### src/rtl/operand_stage.sv
// ID/EX operand stage: resolves source operands (x0 zeroing, EX/MEM/WB bypass),
// inserts one bubble per load-use pair, and registers the result with valid/ready handshaking.
module operand_stage #(
  parameter bit FORWARD_WB = 1'b1,
  parameter int CNT_W      = 32
) (
  input  logic             i_clk,
  input  logic             i_rst,
  input  logic             i_valid,
  input  logic [31:0]      i_pc,
  input  logic [4:0]       i_rs1,
  input  logic [4:0]       i_rs2,
  input  logic             i_rs1_used,
  input  logic             i_rs2_used,
  input  logic [4:0]       i_rd,
  input  logic             i_rd_we,
  input  logic             i_is_load,
  input  logic [31:0]      i_rf_rs1_data,
  input  logic [31:0]      i_rf_rs2_data,
  input  logic [4:0]       i_ex_rd,
  input  logic [4:0]       i_mem_rd,
  input  logic [4:0]       i_wb_rd,
  input  logic             i_ex_we,
  input  logic             i_mem_we,
  input  logic             i_wb_we,
  input  logic             i_ex_is_load,
  input  logic [31:0]      i_ex_data,
  input  logic [31:0]      i_mem_data,
  input  logic [31:0]      i_wb_data,
  input  logic             i_ready,
  input  logic             i_flush,
  output logic             o_stall,
  output logic             o_valid,
  output logic [31:0]      o_pc,
  output logic [31:0]      o_rs1_data,
  output logic [31:0]      o_rs2_data,
  output logic [4:0]       o_rd,
  output logic             o_rd_we,
  output logic             o_is_load,
  output logic [CNT_W-1:0] o_stall_count
);

  logic             vld_p1;
  logic [31:0]      pc_p1;
  logic [31:0]      rs1_data_p1;
  logic [31:0]      rs2_data_p1;
  logic [4:0]       rd_p1;
  logic             rd_we_p1;
  logic             is_load_p1;
  logic [CNT_W-1:0] stall_cnt;

  logic             advance;
  logic             hazard;
  logic             accept;
  logic [31:0]      rs1_res_p0;
  logic [31:0]      rs2_res_p0;

  // A loading EX producer cannot forward yet; that case is covered by the hazard bubble.
  function automatic logic [31:0] resolve(
    input logic [4:0]  idx,
    input logic [31:0] rf_data,
    input logic [4:0]  ex_rd,  input logic ex_we,  input logic ex_is_load, input logic [31:0] ex_data,
    input logic [4:0]  mem_rd, input logic mem_we, input logic [31:0] mem_data,
    input logic [4:0]  wb_rd,  input logic wb_we,  input logic [31:0] wb_data
  );
    logic [31:0] r;
    if (idx == 5'd0)                                 r = 32'd0;
    else if (ex_we && ex_rd == idx && !ex_is_load)   r = ex_data;
    else if (mem_we && mem_rd == idx)                r = mem_data;
    else if (FORWARD_WB && wb_we && wb_rd == idx)    r = wb_data;
    else                                             r = rf_data;
    return r;
  endfunction

  function automatic logic [CNT_W-1:0] sat_inc(input logic [CNT_W-1:0] v);
    return (&v) ? v : v + 1'b1;
  endfunction

  always_comb begin
    advance = !vld_p1 || i_ready;
    hazard  = i_valid && i_ex_we && i_ex_is_load && (i_ex_rd != 5'd0) &&
              ((i_rs1_used && i_rs1 == i_ex_rd) || (i_rs2_used && i_rs2 == i_ex_rd));
    accept  = i_valid && !hazard;
    o_stall = i_valid && !i_flush && (hazard || !advance);
    rs1_res_p0 = resolve(i_rs1, i_rf_rs1_data, i_ex_rd, i_ex_we, i_ex_is_load, i_ex_data,
                         i_mem_rd, i_mem_we, i_mem_data, i_wb_rd, i_wb_we, i_wb_data);
    rs2_res_p0 = resolve(i_rs2, i_rf_rs2_data, i_ex_rd, i_ex_we, i_ex_is_load, i_ex_data,
                         i_mem_rd, i_mem_we, i_mem_data, i_wb_rd, i_wb_we, i_wb_data);
  end

  // p0 -> p1: operands are captured once at entry and held while execute back-pressures.
  always_ff @(posedge i_clk or negedge i_rst) begin
    if (!i_rst) begin
      vld_p1      <= 1'b0;
      pc_p1       <= '0;
      rs1_data_p1 <= '0;
      rs2_data_p1 <= '0;
      rd_p1       <= '0;
      rd_we_p1    <= 1'b0;
      is_load_p1  <= 1'b0;
      stall_cnt   <= '0;
    end else begin
      if (i_flush) begin
        vld_p1 <= 1'b0;
      end else if (advance) begin
        vld_p1 <= accept;
        if (accept) begin
          pc_p1       <= i_pc;
          rs1_data_p1 <= rs1_res_p0;
          rs2_data_p1 <= rs2_res_p0;
          rd_p1       <= i_rd;
          rd_we_p1    <= i_rd_we;
          is_load_p1  <= i_is_load;
        end
      end
      if (hazard && advance && !i_flush)
        stall_cnt <= sat_inc(stall_cnt);
    end
  end

  assign o_valid       = vld_p1;
  assign o_pc          = pc_p1;
  assign o_rs1_data    = rs1_data_p1;
  assign o_rs2_data    = rs2_data_p1;
  assign o_rd          = rd_p1;
  assign o_rd_we       = rd_we_p1;
  assign o_is_load     = is_load_p1;
  assign o_stall_count = stall_cnt;

endmodule
### config.mk
export PLATFORM = ihp-sg13g2
export DESIGN_NAME = operand_stage
export DESIGN_NICKNAME = d
export VERILOG_FILES = /design/src/rtl/operand_stage.sv
export SDC_FILE = /design/constraint.sdc
export NUM_CORES = 1
export LEC_CHECK = 0
export BUFFER_PORTS_ARGS = -buffer_cell sg13g2_buf_4
export CAP_MARGIN = 15
export CORE_AREA = 18 18 218 221
export CTS_BUF_LIST = sg13g2_buf_8
export DETAILED_ROUTE_END_ITERATION = 8
export DIE_AREA = 0 0 236 239
export PLACE_DENSITY = 0.69
export SETUP_SLACK_MARGIN = 0.1
export SLEW_MARGIN = 5
export SYNTH_ARGS = -nofsm -noshare
export SYNTH_HDL_FRONTEND = slang
export SYNTH_SLANG_ARGS = --single-unit
export TNS_END_PERCENT = 50
### constraint.sdc
create_clock -name i_clk -period 1.72 [get_ports i_clk]
set_clock_uncertainty 0.15 [all_clocks]
set_input_delay 0 -clock i_clk [delete_from_list [all_inputs] [get_ports i_clk]]
set_output_delay 0 -clock i_clk [all_outputs]
set_load 0.005 [all_outputs]
==> results of run 1 <==
## sequential cells by signal (all words and copies together), names as in the netlist
register and flops:
o_pc 32, o_rd_we 1, o_is_load 1, o_rs1_data 32
o_valid 1, o_stall_count 32, o_rd 5, o_rs2_data 32
## worst max-delay path by stage
stage,from,to,slack [ns],depth (start not counted)
2_1_floorplan,o_stall_count[0],o_stall_count[25],0.27,9
3_3_place_gp,o_valid,o_rs2_data[17],-0.06,9
3_5_place_dp,i_ex_rd[1],o_pc[19],-0.06,9
4_1_cts,o_stall_count[2],o_stall_count[15],0.06,6
5_1_grt,o_stall_count[15],o_stall_count[25],0.07,7
6_report,o_stall_count[9],o_stall_count[20],0.15,7
## metrics by stage
step / std cells / TNS (ns) / hold slack [ns] / power (W) / setup slack (ns)
2_1_floorplan: 728 / 0 / -0.0925 / 0.00539 / 0.273
3_3_place_gp: 1166 / -0.377 / 0.0193 / 0.00643 / -0.0581
3_5_place_dp: 1166 / -0.561 / 0.0234 / 0.00645 / -0.0619
4_1_cts: 1458 / 0 / 0.0174 / 0.00997 / 0.0637
5_1_grt: 1467 / 0 / 0.00471 / 0.0103 / 0.0723
6_report: 1467 / 0 / 0.0208 / 0.0100 / 0.148
## final cells by class
type	instances	area, sq um
clock buffers	49	1160
fillers	1848	15300
clock inverters	8	43.5
repair buffers	740	10300
inverters	2	10.9
multi-input cells	532	6430
flip-flops and latches	136	6670
## where the power goes
part,total [W],switching [W],internal (W)
sequential,0.00496,0.000177,0.00478
combinational,0.00190,0.000677,0.00123
clock,0.00317,0.00107,0.00209
total,0.0100,0.00192,0.00810
## critical path: stages (launching register included)
cell and delay (ns):
sg13g2_dfrbpq_1 0.23, sg13g2_nand3_1 0.13, sg13g2_or4_1 0.29, sg13g2_buf_1 0.11
sg13g2_nor3_2 0.11, sg13g2_buf_2 0.13, sg13g2_nand4_1 0.17, sg13g2_xnor2_1 0.12
## synthesized netlist by cell type
cell / count / area, sq um
sg13g2_dfrbpq_1: 136 / 6660
sg13g2_mux2_1: 104 / 1890
sg13g2_and2_1: 74 / 671
sg13g2_a21oi_1: 65 / 590
sg13g2_o21ai_1: 65 / 590
sg13g2_a22oi_1: 64 / 694
sg13g2_xnor2_1: 32 / 464
sg13g2_xor2_1: 28 / 406
sg13g2_buf_1: 21 / 152
sg13g2_nand3_1: 21 / 191
sg13g2_nand4_1: 16 / 174
sg13g2_buf_2: 15 / 136
sg13g2_nand2_1: 13 / 94.3
sg13g2_buf_4: 11 / 160
sg13g2_buf_8: 11 / 259
sg13g2_nor4_1: 9 / 98.0
sg13g2_and3_1: 6 / 76.2
sg13g2_nor2_1: 5 / 36.3
sg13g2_nor3_2: 5 / 81.6
sg13g2_and4_1: 4 / 58.1
sg13g2_nand2b_1: 4 / 36.3
sg13g2_nor4_2: 3 / 65.3
sg13g2_inv_1: 2 / 10.9
sg13g2_nand2b_2: 2 / 29.0
sg13g2_nor2b_1: 2 / 18.1
sg13g2_nor3_1: 2 / 18.1
sg13g2_or3_1: 2 / 25.4
sg13g2_a21o_1: 1 / 12.7
sg13g2_a21oi_2: 1 / 14.5
sg13g2_a221oi_1: 1 / 14.5
sg13g2_and4_2: 1 / 16.3
sg13g2_nor2b_2: 1 / 12.7
sg13g2_or4_1: 1 / 14.5
## per-layer routing
metal | GRT usage [%] | share of wire (%)
Metal4 | 0.756 | 5.4
Metal5 | 0 | 0
Metal2 | 29.9 | 51
Metal3 | 19.0 | 44
## cell families (layout without fill, tap and decap cells)
| kind of cell | after synthesis | in the layout | share of synthesized area, % |
|---|---|---|---|
| AO/OA/AOI/OAI | 197 | 197 | 13.9 |
| AND/OR/NAND/NOR | 171 | 171 | 12.5 |
| XOR/XNOR | 60 | 60 | 6.32 |
| multiplexers | 104 | 104 | 13.7 |
| buffers and inverters | 60 | 799 | 5.22 |
| flip-flops | 136 | 136 | 48.4 |
## repair_timing
item	4_1_cts	5_1_grt
pin swaps	2	11
hold buffers	230	0
setup buffers	5	9
hold endpoints to repair	134	0
resized for setup	4	14
endpoints found under the setup margin	43	48
==> metrics.log, run 1 <==
[metrics] largest net degree at the start of global routing: 17
[metrics] type of the most critical hold path: primary input to flip-flop
[metrics] detailed-router iteration count before antenna repair: 5
[metrics] Well Taps: 0
[metrics] fin crit period: 1.57 ns
[metrics] First DRT Iteration DRCs: 651
[metrics] total global-route track usage: 12.2%
[metrics] count of vias placed by the detailed router: 8838
[metrics] Reg-to-Reg Start: o_stall_count[9]
[metrics] synthesized netlist cell count: 728
[metrics] Slew Viols, Final: 0
[metrics] number of antenna violations at the first check in global routing: 0
[metrics] estimated wirelength of the detail-placed design: 37.0 mm
[metrics] sort of element at the end of the critical path: flip-flop
[metrics] reg-to-reg critical path endpoint: o_stall_count[20]
[metrics] max-fanout violation count: 1
[metrics] clock root buffer master: sg13g2_buf_8
[metrics] commonest non-fill, non-tap cell in the layout: sg13g2_buf_4
[metrics] height of the die: 239 um
[metrics] Metal2 Routed Length: 27.1 mm
[metrics] top fanout value on the critical path: 5
[metrics] Final Hold Violating Endpoints: 0
[metrics] Post-route DRC: 0
[metrics] instance count along the most critical hold path: 5
[metrics] Max transition margin: 85.7%
[metrics] R2R depth: 7
[metrics] #FFs+latches synth: 136
[metrics] number of global-route vias before repair: 9087
[metrics] number of buffers created by CTS: 49
[metrics] total placed instance area: 0.0195 sq mm
[metrics] critical path required time: 1.75 ns
[metrics] Diodes inserted: 0
[metrics] RSZ-0062 raised after global routing: yes
[metrics] Max Cap Viol: 0
[metrics] leading cell types in the layout, fill and taps excluded: 380 x sg13g2_buf_4, 230 x sg13g2_dlygate4sd3_1, 133 x sg13g2_dfrbpq_1
[metrics] share of layout cells above drive strength 1: 32.4%
[metrics] Vias per Instance: 6.02
[metrics] number of ports placed on the die boundary: 372
[metrics] slack of the worst reg-to-reg path: 0.15 ns
[metrics] result of the run: finished with violations
[metrics] Worst EP arrival: 1.60 ns
[metrics] Hold Crit Endpoint: o_rs2_data[22]
[metrics] effective utilization at floorplan: 34.4%
[metrics] crit share post-route: 91.4%
[metrics] detailed-route wire length per cell: 36.4 um
[metrics] Die W: 236 um
[metrics] share of synthesized area occupied by flip-flops and latches: 48.4%
[metrics] Metal3 routed wirelength: 23.4 mm
[metrics] area of the die: 0.0564 sq mm
[metrics] violated checks: max-fanout violations
[metrics] Slew @ Worst Pin: 0.359 ns
[metrics] warning count from the yosys run: 1
[metrics] static power due to leakage: 1260 nW
[metrics] Port Buffer Count: 371
[metrics] type of the worst setup path: flip-flop to flip-flop
[metrics] final global-route overflow total: 0
[metrics] power per standard cell area: 407 mW/mm^2
[metrics] total standard cell area after synthesis: 0.0138 sq mm
[metrics] number of distinct library cells after synthesis: 33
[metrics] Non-Filler Cell Area, Final: 0.0247 sq mm
[metrics] Hold Path Origin: i_mem_we
[metrics] Post-Synthesis Net Count: 963
[metrics] TritonCTS clock tree: done
[metrics] global-route wire length before repair: 76.4 mm
[metrics] buffer depth of the longest clock path: 3
[metrics] peak supply drop: 0.0138 V
[metrics] Core Box Area: 0.0400 sq mm
[metrics] number of nets at the end of the flow: 1696
[metrics] Detailed Route WL: 53.4 mm
[metrics] maximum achievable frequency: 636 MHz
[metrics] CTS clock-pin slew for the worst setup and hold paths: 0.03 ns
[metrics] final estimated routing congestion in global placement: 0.631
[metrics] Antenna Nets Post-Route: 0
[metrics] Metal4 WL post-DR: 2.88 mm
[metrics] clock latency at the later pin of the worst-skew pair: 0.30 ns
[metrics] utilization after layout: 61.6%
[metrics] average cell area after synthesis: 18.9 sq um
[metrics] area growth from synthesis to final layout: 79.0%
[metrics] number of sinks on the clock net: 136
[metrics] element type at the critical path start: flip-flop
[metrics] Final Setup Violations: 0
[metrics] H-tree levels: 5
[metrics] Row Count: 53
Note: power is estimated with default switching activity, not from simulation.
==> inputs of run 2 (changes only) <==
- PLACE_DENSITY: 0.69 -> default
==> run 2 against run 1 <==
  * The run ends with negative hold slack, max-fanout violations unresolved
  * Final cell count grew 0.55%
  * Worst hold slack worse by 0.034 ns
  * Wire length is 3.8% lower
  * Core utilization rose by 0.15 points
  * Combinational power about the same
  * Worst setup slack got worse by 0.0074 ns
  * Sequential share of layout area barely moved
  * Clock power about the same
  * Final area rose by 0.25%
  * Highest routed layer is now Metal5
  * Non-clock buffer count is 8 higher
  * Sequential power about the same
==> metrics.log, run 2 (synthesis results as in run 1) <==
[metrics] result of the run: finished with violations
[metrics] violated checks: negative hold slack, max-fanout violations
[metrics] final estimated routing congestion in global placement: 0.625
[metrics] Final Setup Violations: 0
[metrics] utilization after layout: 61.8%
[metrics] largest net degree at the start of global routing: 17
[metrics] count of vias placed by the detailed router: 8624
[metrics] element type at the critical path start: flip-flop
[metrics] Core Box Area: 0.0400 sq mm
[metrics] effective utilization at floorplan: 34.4%
[metrics] number of ports placed on the die boundary: 372
[metrics] Post-route DRC: 0
[metrics] Row Count: 53
[metrics] height of the die: 239 um
[metrics] critical path required time: 1.75 ns
[metrics] power per standard cell area: 406 mW/mm^2
[metrics] maximum achievable frequency: 633 MHz
[metrics] Antenna Nets Post-Route: 0
[metrics] Die W: 236 um
[metrics] detailed-router iteration count before antenna repair: 4
[metrics] number of buffers created by CTS: 49
[metrics] number of sinks on the clock net: 136
[metrics] leading cell types in the layout, fill and taps excluded: 381 x sg13g2_buf_4, 236 x sg13g2_dlygate4sd3_1, 130 x sg13g2_dfrbpq_1
[metrics] commonest non-fill, non-tap cell in the layout: sg13g2_buf_4
[metrics] final global-route overflow total: 0
[metrics] area growth from synthesis to final layout: 79.5%
[metrics] peak supply drop: 0.00716 V
[metrics] detailed-route wire length per cell: 34.8 um
[metrics] Hold Path Origin: i_valid
[metrics] sort of element at the end of the critical path: flip-flop
[metrics] smallest hold slack: -0.0128 ns
[metrics] Max transition margin: 87.3%
[metrics] R2R depth: 6
[metrics] global-route wire length before repair: 73.5 mm
[metrics] Non-Filler Cell Area, Final: 0.0247 sq mm
[metrics] type of the worst setup path: flip-flop to flip-flop
[metrics] RSZ-0062 raised after global routing: no
[metrics] share of layout cells above drive strength 1: 32.3%
[metrics] number of global-route vias before repair: 9017
[metrics] First DRT Iteration DRCs: 412
[metrics] CTS clock-pin slew for the worst setup and hold paths: 0.03 ns
[metrics] crit share post-route: 91.8%
[metrics] Worst EP arrival: 1.61 ns
[metrics] Well Taps: 0
[metrics] H-tree levels: 5
[metrics] Slew @ Worst Pin: 0.317 ns
[metrics] number of filler cells placed in the layout: 1845
[metrics] total global-route track usage: 11.6%
[metrics] clock root buffer master: sg13g2_buf_8
[metrics] Max Cap Viol: 0
[metrics] static power due to leakage: 1250 nW
[metrics] total placed instance area: 0.0195 sq mm
[metrics] number of nets at the end of the flow: 1704
[metrics] top fanout value on the critical path: 5
[metrics] Port Buffer Count: 371
[metrics] Slew Viols, Final: 0
[metrics] estimated wirelength of the detail-placed design: 36.8 mm
[metrics] number of antenna violations at the first check in global routing: 0
[metrics] slack of the worst reg-to-reg path: 0.14 ns
[metrics] Detailed Route WL: 51.3 mm
[metrics] Diodes inserted: 0
[metrics] reg-to-reg critical path endpoint: o_stall_count[18]
[metrics] setup ws final: 0.141 ns
[metrics] final-layout setup total negative slack: 0 ns
[metrics] instance count along the most critical hold path: 6
[metrics] fin crit period: 1.58 ns
[metrics] Hold Crit Endpoint: o_rs1_data[0]
[metrics] type of the most critical hold path: primary input to flip-flop
[metrics] Final Hold Violating Endpoints: 3
[metrics] clock latency at the later pin of the worst-skew pair: 0.30 ns
[metrics] TritonCTS clock tree: done
[metrics] Vias per Instance: 5.85
[metrics] buffer depth of the longest clock path: 3
[metrics] Reg-to-Reg Start: o_stall_count[7]
[metrics] max-fanout violation count: 1
[metrics] area of the die: 0.0564 sq mm
[metrics] Setup WS pre-CTS: 0.0531 ns
[run 2: changes by cell type in the layout (fill, tap and decap cells not counted), sizes merged]
cell / delta
buf: +2
dlygate4sd3: +6
[run 2: what timing repair did]
action,in CTS,in global routing
endpoints found under the hold margin,133,0
endpoints found under the setup margin,3,69
hold buffers,236,0
resized for setup,1,22
setup buffers,2,16
pin swaps,1,16
[run 2: how the worst max path moves through the flow]
stage / start / to
after floorplan: o_stall_count[0] / o_stall_count[25]
after global placement: i_rs2[1] / o_rs2_data[25]
after detailed placement: i_rs2[1] / o_rs2_data[28]
after CTS: o_valid / o_rs2_data[0]
after global routing: o_stall_count[7] / o_stall_count[18]
final: o_stall_count[7] / o_stall_count[18]
[run 2: metal layers]
layer / up-vias / wire length, um / track usage, %
Metal4: 2 / 2110 / 0.802
Metal5: - / 7 / 0
Metal1: 4244 / - / -
Metal2: 4126 / 25900 / 27.9
Metal3: 252 / 23400 / 18.6
[run 2: report_power, final]
group | internal [W] | total (W) | switching, W
Clock | 0.00209 | 0.00318 | 0.00108
Combinational | 0.00124 | 0.00190 | 0.000659
Sequential | 0.00478 | 0.00495 | 0.000167
[run 2: area by class of cell]
type                    count  area, sq um  area share, %
clock buffers              49         1160           4.68
clock inverters             8         43.5          0.176
inverters                   2         10.9         0.0440
multi-input cells         532         6400           25.9
flip-flops and latches    136         6670           27.0
repair buffers            748        10400           42.2
[run 2: critical path, stage by stage (launching register included)]
cell	delay, ns
sg13g2_dfrbpq_1	0.23
sg13g2_nand3_1	0.14
sg13g2_or4_1	0.32
sg13g2_nor3_2	0.25
sg13g2_buf_1	0.13
sg13g2_nand4_1	0.13
sg13g2_xnor2_1	0.12
[run 2: through the flow]
stage / hold slack (ns) / power [W] / instances
final: -0.0128 / 0.0100 / 1475
after CTS: 0.00216 / 0.00999 / 1459
after detailed placement: 0.0225 / 0.00645 / 1164
after global routing: 0.00532 / 0.0104 / 1475
after global placement: 0.0205 / 0.00644 / 1164
after floorplan: -0.0925 / 0.00539 / 728
==> inputs of run 3 (changes only) <==
- PLACE_DENSITY: default -> 0.59
==> run 3 against run 2 <==
  * The flow finishes with violations (max-fanout violations)
  * Final cell count decreased by 2.3%
  * Via count decreased by 5.5%
  * Count of clock-buffer cells in the layout did not move
  * Clock power down 2%
  * Die area is the same
  * Non-clock buffer count down 34
  * Global-route usage fell by 0.44 points
  * Register-to-register slack better by 0.03 ns
  * Wire length shrank 4.9%
  * First-iteration DRC count rose by 1.7%
  * Combinational power is 3% lower
  * Power down 1.1%
==> metrics.log, run 3 (synthesis results as in run 1) <==
[metrics] fin crit period: 1.60 ns
[metrics] Detailed Route WL: 48.8 mm
[metrics] critical path required time: 1.75 ns
[metrics] Metal2 Routed Length: 24.3 mm
[metrics] top fanout value on the critical path: 8
[metrics] detailed-route wire length per cell: 33.9 um
[metrics] height of the die: 239 um
[metrics] Vias per Instance: 5.66
[metrics] number of global-route vias before repair: 8963
[metrics] RSZ-0062 raised after global routing: yes
[metrics] worst-path cell chain: buf_4 -> xor2_1 -> nor4_1 -> and3_1 -> buf_8 -> buf_2 -> mux2_1 -> dlygate4sd3_1 -> a21oi_1 -> o21ai_1
[metrics] final global-route overflow total: 0
[metrics] number of filler cells placed in the layout: 1942
[metrics] detailed-router iteration count before antenna repair: 4
[metrics] Well Taps: 0
[metrics] power per standard cell area: 407 mW/mm^2
[metrics] Max transition margin: 89.1%
[metrics] share of layout cells above drive strength 1: 33.2%
[metrics] Metal4 WL post-DR: 1.03 mm
[metrics] Die W: 236 um
[metrics] Max Cap Viol: 0
[metrics] static power due to leakage: 1250 nW
[metrics] number of ports placed on the die boundary: 372
[metrics] area of the die: 0.0564 sq mm
[metrics] Final Setup Violations: 0
[metrics] max-fanout violation count: 1
[metrics] number of buffers created by CTS: 49
[metrics] area growth from synthesis to final layout: 76.8%
[metrics] Row Count: 53
[metrics] H-tree levels: 5
[metrics] Core Box Area: 0.0400 sq mm
[metrics] highest routed metal layer: Metal4
[metrics] TritonCTS clock tree: done
[metrics] cell with the biggest individual delay on the critical path: sg13g2_dlygate4sd3_1
[metrics] sort of element at the end of the critical path: flip-flop
[metrics] number of nets at the end of the flow: 1670
[metrics] type of the most critical hold path: primary input to flip-flop
[metrics] Slew Viols, Final: 0
[metrics] Diodes inserted: 0
[metrics] effective utilization at floorplan: 34.4%
[metrics] element type at the critical path start: primary input
[metrics] global-route wire length before repair: 70.8 mm
[metrics] Worst EP arrival: 1.63 ns
[metrics] estimated wirelength of the detail-placed design: 37.7 mm
[metrics] crit share post-route: 93.1%
[metrics] total global-route track usage: 11.2%
[metrics] buffer depth of the longest clock path: 3
[metrics] First DRT Iteration DRCs: 419
[metrics] Final Hold Violating Endpoints: 0
[metrics] count of vias placed by the detailed router: 8152
[metrics] maximum achievable frequency: 624 MHz
[metrics] final-layout setup total negative slack: 0 ns
[metrics] delay of the slowest cell on the worst path: 0.38 ns
[metrics] clock root buffer master: sg13g2_buf_8
[metrics] smallest hold slack: 0.0289 ns
[metrics] CTS clock-pin slew for the worst setup and hold paths: 0.02 ns
[metrics] Metal3 routed wirelength: 23.5 mm
[metrics] commonest non-fill, non-tap cell in the layout: sg13g2_buf_4
[metrics] leading cell types in the layout, fill and taps excluded: 378 x sg13g2_buf_4, 212 x sg13g2_dlygate4sd3_1, 135 x sg13g2_dfrbpq_1
[metrics] Port Buffer Count: 371
[metrics] result of the run: finished with violations
[metrics] Post-route DRC: 0
[metrics] number of antenna violations at the first check in global routing: 0
[metrics] largest net degree at the start of global routing: 17
[metrics] Antenna Nets Post-Route: 0
[metrics] type of the worst setup path: primary input to flip-flop
[metrics] number of sinks on the clock net: 136
[metrics] clock latency at the later pin of the worst-skew pair: 0.31 ns
[metrics] Slew @ Worst Pin: 0.273 ns
[metrics] final estimated routing congestion in global placement: 0.620
[metrics] peak supply drop: 0.0148 V
[metrics] violated checks: max-fanout violations
## run 3: layout make-up
cell class / instances / area [sq um] / area share [%]
sequential: 136 / 6660 / 27.4
inverter: 2 / 10.9 / 0.0447
timing repair buffer: 714 / 10100 / 41.3
clock buffer: 49 / 1160 / 4.75
clock inverter: 8 / 43.5 / 0.179
multi-input combinational: 532 / 6430 / 26.4
## run 3: per-layer routing
metal,vias to the layer above,GRT usage (%)
Metal1,4178,-
Metal2,3827,25.9
Metal3,147,19.2
Metal4,0,0.0907
Metal5,-,0
## run 3: through the flow
step	setup slack, ns	instances	cell area, sq um	utilization (%)	power (W)
4_1_cts	0.0747	1430	24100	60.3	0.00993
2_1_floorplan	0.273	728	13800	-	0.00539
5_1_grt	0.0583	1441	24400	60.9	0.0103
6_report	0.118	1441	24400	60.9	0.00992
3_5_place_dp	0.0428	1162	19500	48.7	0.00646
3_3_place_gp	0.0511	1162	19500	48.7	0.00645
## run 3: report_power, final
group / switching [W] / internal [W]
combinational: 0.000637 / 0.00121
clock: 0.00103 / 0.00209
sequential: 0.000170 / 0.00478
total: 0.00184 / 0.00808
## run 3: worst max-delay path, delay by kind of cell
kind,cells,cell delay [ns]
AO/OA/AOI/OAI,2,0.18
XOR/XNOR,1,0.11
buffers and inverters,4,0.73
multiplexers,1,0.19
AND/OR/NAND/NOR,2,0.43
## run 3: final timing paths
| path | cells after the start | endpoint | slack, ns | startpoint |
|---|---|---|---|---|
| hold / removal | 6 | o_stall_count[21] | 0.03 | i_rs1_used |
| setup reg to reg | 8 | o_stall_count[8] | 0.17 | o_stall_count[20] |
| min in group asynchronous | 3 | o_stall_count[11] | 0.24 | i_rst |
| max in group asynchronous | 4 | o_pc[17] | 0.72 | i_rst |
| setup / recovery | 10 | o_rs2_data[2] | 0.12 | i_rs2[4] |
| hold reg to reg | 1 | o_stall_count[15] | 0.15 | o_stall_count[15] |
## run 3: what timing repair did
action | 4_1_cts | 5_1_grt
pin swaps | 0 | 9
setup buffers | 0 | 10
hold buffers | 211 | 1
resized for setup | 1 | 27
endpoints found under the hold margin | 126 | 1
endpoints found under the setup margin | 11 | 76
